`src/rtl/envelope_sequencer.sv`:
```
// envelope_sequencer: time-multiplexes one shared double_biquad across the
// analysis bands (BPF pass, rectify, LPF pass per band) and owns all per-band
// filter history. Emits one envelope word per band per accepted sample.
module envelope_sequencer #(
  parameter int NUM_BANDS = 8,
  parameter int BPF_SHIFT = 20,
  parameter int LPF_SHIFT = 8
) (
  input  logic        clk_in,
  input  logic        rst_in,
  input  logic [31:0] sample_in,
  input  logic        sample_valid_in,
  output logic        ready_out,
  input  logic        hist_clear_in,
  output logic        bq_valid_out,
  output logic [3:0]  bq_coeff_sel_out,
  output logic [4:0]  bq_shift_out,
  output logic [31:0] bq_x_n,
  output logic [31:0] bq_x_n1,
  output logic [31:0] bq_x_n2,
  output logic [31:0] bq_i_n1,
  output logic [31:0] bq_i_n2,
  output logic [31:0] bq_y_n1,
  output logic [31:0] bq_y_n2,
  input  logic [31:0] bq_i_n,
  input  logic [31:0] bq_y_n,
  input  logic        bq_valid_in,
  output logic [31:0] env_out,
  output logic [2:0]  env_band_out,
  output logic        env_valid_out,
  output logic        frame_done_out
);

  localparam int BW = (NUM_BANDS > 1) ? $clog2(NUM_BANDS) : 1;

  typedef enum logic [2:0] {IDLE, BPF_ISSUE, BPF_WAIT, LPF_ISSUE, LPF_WAIT, COMMIT} state_t;
  typedef logic [31:0] hist_t [NUM_BANDS];

  // Full-wave rectifier; the most negative value saturates instead of wrapping.
  function automatic logic [31:0] sat_abs(input logic [31:0] v);
    if (v == 32'h8000_0000) return 32'h7FFF_FFFF;
    else if (v[31])         return 32'd0 - v;
    else                    return v;
  endfunction

  state_t        state_q, state_d;
  logic [BW-1:0] band_q, band_d;
  logic [31:0]   xs_q, xs_d, xh1_q, xh1_d, xh2_q, xh2_d;
  logic [31:0]   bi_q, bi_d, by_q, by_d;
  hist_t         bi1_q, bi1_d, bi2_q, bi2_d, by1_q, by1_d, by2_q, by2_d;
  hist_t         li1_q, li1_d, li2_q, li2_d, ly1_q, ly1_d, ly2_q, ly2_d;
  logic          ready_q, ready_d, bq_valid_q, bq_valid_d;
  logic [3:0]    coeff_q, coeff_d;
  logic [4:0]    shift_q, shift_d;
  logic [31:0]   x_n_q, x_n_d, x_n1_q, x_n1_d, x_n2_q, x_n2_d;
  logic [31:0]   i_n1_q, i_n1_d, i_n2_q, i_n2_d, y_n1_q, y_n1_d, y_n2_q, y_n2_d;
  logic [31:0]   env_q, env_d;
  logic [2:0]    env_band_q, env_band_d;
  logic          env_valid_q, env_valid_d, frame_done_q, frame_done_d;

  logic          issue_bpf;
  logic [BW-1:0] issue_band;
  logic [31:0]   issue_x;
  logic          last_band;

  // Next-state, history and registered-output computation for the sequencer.
  always_comb begin
    state_d      = state_q;
    band_d       = band_q;
    xs_d         = xs_q;
    xh1_d        = xh1_q;
    xh2_d        = xh2_q;
    bi_d         = bi_q;
    by_d         = by_q;
    bi1_d        = bi1_q;
    bi2_d        = bi2_q;
    by1_d        = by1_q;
    by2_d        = by2_q;
    li1_d        = li1_q;
    li2_d        = li2_q;
    ly1_d        = ly1_q;
    ly2_d        = ly2_q;
    bq_valid_d   = 1'b0;
    coeff_d      = coeff_q;
    shift_d      = shift_q;
    x_n_d        = x_n_q;
    x_n1_d       = x_n1_q;
    x_n2_d       = x_n2_q;
    i_n1_d       = i_n1_q;
    i_n2_d       = i_n2_q;
    y_n1_d       = y_n1_q;
    y_n2_d       = y_n2_q;
    env_d        = env_q;
    env_band_d   = env_band_q;
    env_valid_d  = 1'b0;
    frame_done_d = 1'b0;
    issue_bpf    = 1'b0;
    issue_band   = band_q;
    issue_x      = xs_q;
    last_band    = (band_q == BW'(NUM_BANDS - 1));

    case (state_q)
      IDLE: begin
        if (hist_clear_in) begin
          xh1_d = '0;
          xh2_d = '0;
          bi1_d = '{default: '0};
          bi2_d = '{default: '0};
          by1_d = '{default: '0};
          by2_d = '{default: '0};
          li1_d = '{default: '0};
          li2_d = '{default: '0};
          ly1_d = '{default: '0};
          ly2_d = '{default: '0};
        end else if (sample_valid_in) begin
          xs_d       = sample_in;
          band_d     = '0;
          issue_bpf  = 1'b1;
          issue_band = '0;
          issue_x    = sample_in;
        end
      end
      BPF_ISSUE: state_d = BPF_WAIT;
      BPF_WAIT: begin
        if (bq_valid_in) begin
          bi_d       = bq_i_n;
          by_d       = bq_y_n;
          state_d    = LPF_ISSUE;
          bq_valid_d = 1'b1;
          coeff_d    = 4'(NUM_BANDS);
          shift_d    = 5'(LPF_SHIFT);
          x_n_d      = sat_abs(bq_y_n);
          x_n1_d     = sat_abs(by1_q[band_q]);
          x_n2_d     = sat_abs(by2_q[band_q]);
          i_n1_d     = li1_q[band_q];
          i_n2_d     = li2_q[band_q];
          y_n1_d     = ly1_q[band_q];
          y_n2_d     = ly2_q[band_q];
        end
      end
      LPF_ISSUE: state_d = LPF_WAIT;
      LPF_WAIT: begin
        // History is written on the edge entering COMMIT so the LPF result needs
        // no holding register; nothing reads it during COMMIT itself.
        if (bq_valid_in) begin
          bi2_d[band_q] = bi1_q[band_q];
          bi1_d[band_q] = bi_q;
          by2_d[band_q] = by1_q[band_q];
          by1_d[band_q] = by_q;
          li2_d[band_q] = li1_q[band_q];
          li1_d[band_q] = bq_i_n;
          ly2_d[band_q] = ly1_q[band_q];
          ly1_d[band_q] = bq_y_n;
          env_d         = bq_y_n;
          env_band_d    = 3'(band_q);
          env_valid_d   = 1'b1;
          if (last_band) begin
            xh2_d        = xh1_q;
            xh1_d        = xs_q;
            frame_done_d = 1'b1;
          end
          state_d = COMMIT;
        end
      end
      COMMIT: begin
        if (last_band) begin
          state_d = IDLE;
        end else begin
          band_d     = band_q + BW'(1);
          issue_bpf  = 1'b1;
          issue_band = band_q + BW'(1);
        end
      end
      default: state_d = IDLE;
    endcase

    if (issue_bpf) begin
      state_d    = BPF_ISSUE;
      bq_valid_d = 1'b1;
      coeff_d    = 4'(issue_band);
      shift_d    = 5'(BPF_SHIFT);
      x_n_d      = issue_x;
      x_n1_d     = xh1_q;
      x_n2_d     = xh2_q;
      i_n1_d     = bi1_q[issue_band];
      i_n2_d     = bi2_q[issue_band];
      y_n1_d     = by1_q[issue_band];
      y_n2_d     = by2_q[issue_band];
    end

    ready_d = (state_d == IDLE);
  end

  // State, history and output registers with asynchronous active-low reset.
  always_ff @(posedge clk_in or negedge rst_in) begin
    if (!rst_in) begin
      state_q      <= IDLE;
      band_q       <= '0;
      xs_q         <= '0;
      xh1_q        <= '0;
      xh2_q        <= '0;
      bi_q         <= '0;
      by_q         <= '0;
      bi1_q        <= '{default: '0};
      bi2_q        <= '{default: '0};
      by1_q        <= '{default: '0};
      by2_q        <= '{default: '0};
      li1_q        <= '{default: '0};
      li2_q        <= '{default: '0};
      ly1_q        <= '{default: '0};
      ly2_q        <= '{default: '0};
      ready_q      <= 1'b0;
      bq_valid_q   <= 1'b0;
      coeff_q      <= '0;
      shift_q      <= '0;
      x_n_q        <= '0;
      x_n1_q       <= '0;
      x_n2_q       <= '0;
      i_n1_q       <= '0;
      i_n2_q       <= '0;
      y_n1_q       <= '0;
      y_n2_q       <= '0;
      env_q        <= '0;
      env_band_q   <= '0;
      env_valid_q  <= 1'b0;
      frame_done_q <= 1'b0;
    end else begin
      state_q      <= state_d;
      band_q       <= band_d;
      xs_q         <= xs_d;
      xh1_q        <= xh1_d;
      xh2_q        <= xh2_d;
      bi_q         <= bi_d;
      by_q         <= by_d;
      bi1_q        <= bi1_d;
      bi2_q        <= bi2_d;
      by1_q        <= by1_d;
      by2_q        <= by2_d;
      li1_q        <= li1_d;
      li2_q        <= li2_d;
      ly1_q        <= ly1_d;
      ly2_q        <= ly2_d;
      ready_q      <= ready_d;
      bq_valid_q   <= bq_valid_d;
      coeff_q      <= coeff_d;
      shift_q      <= shift_d;
      x_n_q        <= x_n_d;
      x_n1_q       <= x_n1_d;
      x_n2_q       <= x_n2_d;
      i_n1_q       <= i_n1_d;
      i_n2_q       <= i_n2_d;
      y_n1_q       <= y_n1_d;
      y_n2_q       <= y_n2_d;
      env_q        <= env_d;
      env_band_q   <= env_band_d;
      env_valid_q  <= env_valid_d;
      frame_done_q <= frame_done_d;
    end
  end

  assign ready_out        = ready_q;
  assign bq_valid_out     = bq_valid_q;
  assign bq_coeff_sel_out = coeff_q;
  assign bq_shift_out     = shift_q;
  assign bq_x_n           = x_n_q;
  assign bq_x_n1          = x_n1_q;
  assign bq_x_n2          = x_n2_q;
  assign bq_i_n1          = i_n1_q;
  assign bq_i_n2          = i_n2_q;
  assign bq_y_n1          = y_n1_q;
  assign bq_y_n2          = y_n2_q;
  assign env_out          = env_q;
  assign env_band_out     = env_band_q;
  assign env_valid_out    = env_valid_q;
  assign frame_done_out   = frame_done_q;

endmodule

```
`config.mk`:
```
export PLATFORM = ihp-sg13g2
export DESIGN_NAME = envelope_sequencer
export DESIGN_NICKNAME = d
export VERILOG_FILES = /design/src/rtl/envelope_sequencer.sv
export SDC_FILE = /design/constraint.sdc
export NUM_CORES = 2
export LEC_CHECK = 0
export ABC_AREA = 0
export BUFFER_PORTS_ARGS = -buffer_cell sg13g2_buf_1
export CAP_MARGIN = 30
export CORE_ASPECT_RATIO = 2
export CORE_MARGIN = 30
export CORE_UTILIZATION = 63
export CTS_CLUSTER_DIAMETER = 30
export DETAILED_ROUTE_END_ITERATION = 8
export PLACE_DENSITY = 0.84
export RECOVER_POWER = 100
export SETUP_SLACK_MARGIN = 0.3
export SLEW_MARGIN = 10
export SYNTH_ARGS = -nofsm -noshare
export SYNTH_HDL_FRONTEND = slang
export SYNTH_SLANG_ARGS = --single-unit
```
`constraint.sdc`:
```
create_clock -name clk_in -period 3.5 [get_ports clk_in]
set_clock_uncertainty 0.05 [all_clocks]
set_input_delay 0.175 -clock clk_in [delete_from_list [all_inputs] [get_ports clk_in]]
set_output_delay 0.175 -clock clk_in [all_outputs]
set_load 0.05 [all_outputs]
```
==> metrics.txt <==
pins over their fanout limit=1; failing checks=fanout limit; commonest non-fill, non-tap cell in the layout=dfrbpq_1; total clock sinks=2482; # fillers=10900; XOR/XNOR Fraction of Synth Area=less than 1%; setup TNS=0 ns; Core Area=roughly 330000 sq um; # Taps=0; Cell Area, Placed=218000 sq um; share of cells above drive strength 1=6.94%; commonest non-fill, non-tap cells in the layout=dfrbpq_1, buf_1, a22oi_1, o21ai_1, inv_1; Slew @ Worst Pin=1.04 ns; Worst slew margin=58.4%; RSZ-0062 raised after global routing=false; CTS tree=built; height of the die=877 um; pre-CTS WS=0.228 ns; post-synthesis compound-gate area fraction=about 17%; Avg WL per Cell=53.1 um; initial antenna violation count=3; Post-route DRC=0; synthesis-stage register bit count=around 2500; final setup violation count=0; Worst Path Required=between 3 and 4 ns; WP data arrival=3.78 ns; die width=between 400 and 500 um; Final period util=between 90% and 100%; worst vdd ir=0.00855 V; Critical Path Start Type=register; PortBufs=370; Syn. warnings=1; final core utilization=74.2%; initial DRC count=between 15000 and 20000; area share of and/or/nand/nor cells after synthesis=7.37%; antenna-violating nets left=0; Setup crit end kind=register; Synth Instances=11100; Pwr Density=412 nW/um^2; Detail Placement HPWL=457 mm; Layout Cells excl Fill=13200; 1st-pass router iterations=6; Worst Path Max Fanout=7; Yosys cell types=38; worst-skew pair later-pin latency=approximately 0.47 ns; CTS H-tree depth=6; leakage=7810 nW; Vias=116000; Routed WL=702 mm; Avg Cell Area, Syn=around 19 sq um; CTS root buf=buf_16; row cnt=216; portion of netlist area occupied by mux cells=8.43%; Synth Cell Area=210000 sq um; Final Cell Area=247000 sq um; I/O Pins=373; first-pass GRT wire length=979 mm; minimum clock period=3.50 ns; Initial Util=63.1%; Main synth FF type=dfrbpq_1; Die ar.=slightly above 400000 sq um; FMAX=~0.29 GHz; Placer Congestion=0.569; worst hold path class=in -> reg; clock tree buffer depth=4; Hold WS=roughly 0.23 ns; placed cells=12300; worst reg2reg path depth=13; Num CTS Buffers=483; cell taking the most area after synthesis=dfrbpq_1; top-area cell type share of the netlist area=57.9%; final hold vios=0; Worst-path clk slew=0.02 ns; vias in the first global route=107000; Design Power=approximately 100 mW; Seq/Total Area, Yosys=57.9%; hold depth=5; MaxCap Viol Count=0; final slew viol count=0; crit path kind=reg -> reg; dominant cells by area after synthesis=dfrbpq_1, a22oi_1, mux4_1; PnR worst setup slack=between 0.0005 and 0.0006 ns; largest family of logic cells by synthesized area=compound AO/OA/AOI/OAI gates; global-route usage over all layers=21.0%; status=complete, but fails checks; Synth-to-Final Area Change=17.7%; grt total ovfl=0; number of nets in the layout=13000; DR vias/cell=between 8 and 9; reg-to-reg slack, setup=0.0005 ns; largest net degree at the start of global routing=9
==> final timing paths <==
kind,from,endpoint
min in group asynchronous,rst_in,ly1_q[241]
worst min register to register,env_out[29],env_out[29]
max in group asynchronous,rst_in,ly2_q[156]
worst max register to register,band_q[2],bq_x_n1[8]
worst min-delay path,hist_clear_in,ready_out
worst max-delay path,band_q[2],bq_x_n1[8]
==> timing repair <==
| action | CTS | global route |
|---|---|---|
| endpoints found under the setup margin | 23 | 203 |
| pin swaps | 5 | 7 |
| gates resized for setup | 9 | 24 |
| hold endpoints to repair | 356 | 0 |
| setup buffers | 6 | 15 |
| hold buffers | 97 | 0 |
==> flip-flops by register name, summed over array words and instances, names as in the netlist, 256 cells and up <==
signal,cells
bi1_q,256
li1_q,256
by1_q,256
ly2_q,256
by2_q,256
li2_q,256
ly1_q,256
bi2_q,256
==> power breakdown <==
| part | switching [mW] | internal [mW] | total (mW) |
|---|---|---|---|
| Clock | 11.1 | 24.4 | 35.5 |
| Sequential | 1.52 | 42.4 | 43.9 |
| Combinational | 16.1 | 6.28 | 22.4 |
==> critical path, stage by stage, from the launching register on <==
cell	delay (ns)
dfrbpq_1	0.23
buf_1	0.23
nor2b_1	0.58
buf_1	0.37
buf_1	0.31
and3_1	0.25
nor4_2	0.10
and3_1	0.21
and4_1	0.22
and4_2	0.20
a21oi_2	0.18
buf_2	0.20
a21oi_2	0.09
a21o_1	0.14
==> cell families (layout without fill, tap and decap cells) <==
kind of cell           count (synthesis)  in the layout
AO/OA/AOI/OAI                       3486           3486
XOR/XNOR                              77             77
buffers and inverters               2504           4658
flip-flops                          2482           2482
multiplexers                         629            629
other                                  1              7
AND/OR/NAND/NOR                     1888           1888
==> per-layer routing <==
layer	vias to the layer above	wire length, um	GRT usage [%]	part of all wire (%)
Metal1	45400	-	-	-
Metal4	1499	148000	8.88	21
Metal2	54500	266000	47.8	38
Metal5	-	14400	0.611	2.1
Metal3	14900	273000	29.5	39
==> synthesized netlist by cell type (68+ instances only) <==
library cell and n:
a21o_1 118, nand2_1 1140, buf_1 837, a21oi_1 195
dfrbpq_1 2482, inv_1 1204, buf_2 333, nor3_1 71
a221oi_1 156, mux4_1 316, a22oi_1 1723, nor2_1 183
and2_1 127, buf_4 80, o21ai_1 1281, nand4_1 73
and4_1 68, mux2_1 313
==> layout make-up <==
class                   count  area [sq um]  share of cell area, %
diodes                      5          27.2                 0.0110
clock buffers             616         26500                   10.7
inverters                1207          6570                   2.66
clock inverters           185          1350                  0.547
multi-input cells        6080         70500                   28.5
flip-flops and latches   2482        122000                   49.2
tie cells                   2          14.5                0.00587
repair buffers           2650         20800                   8.40
Power figures use the tool's default switching activity.
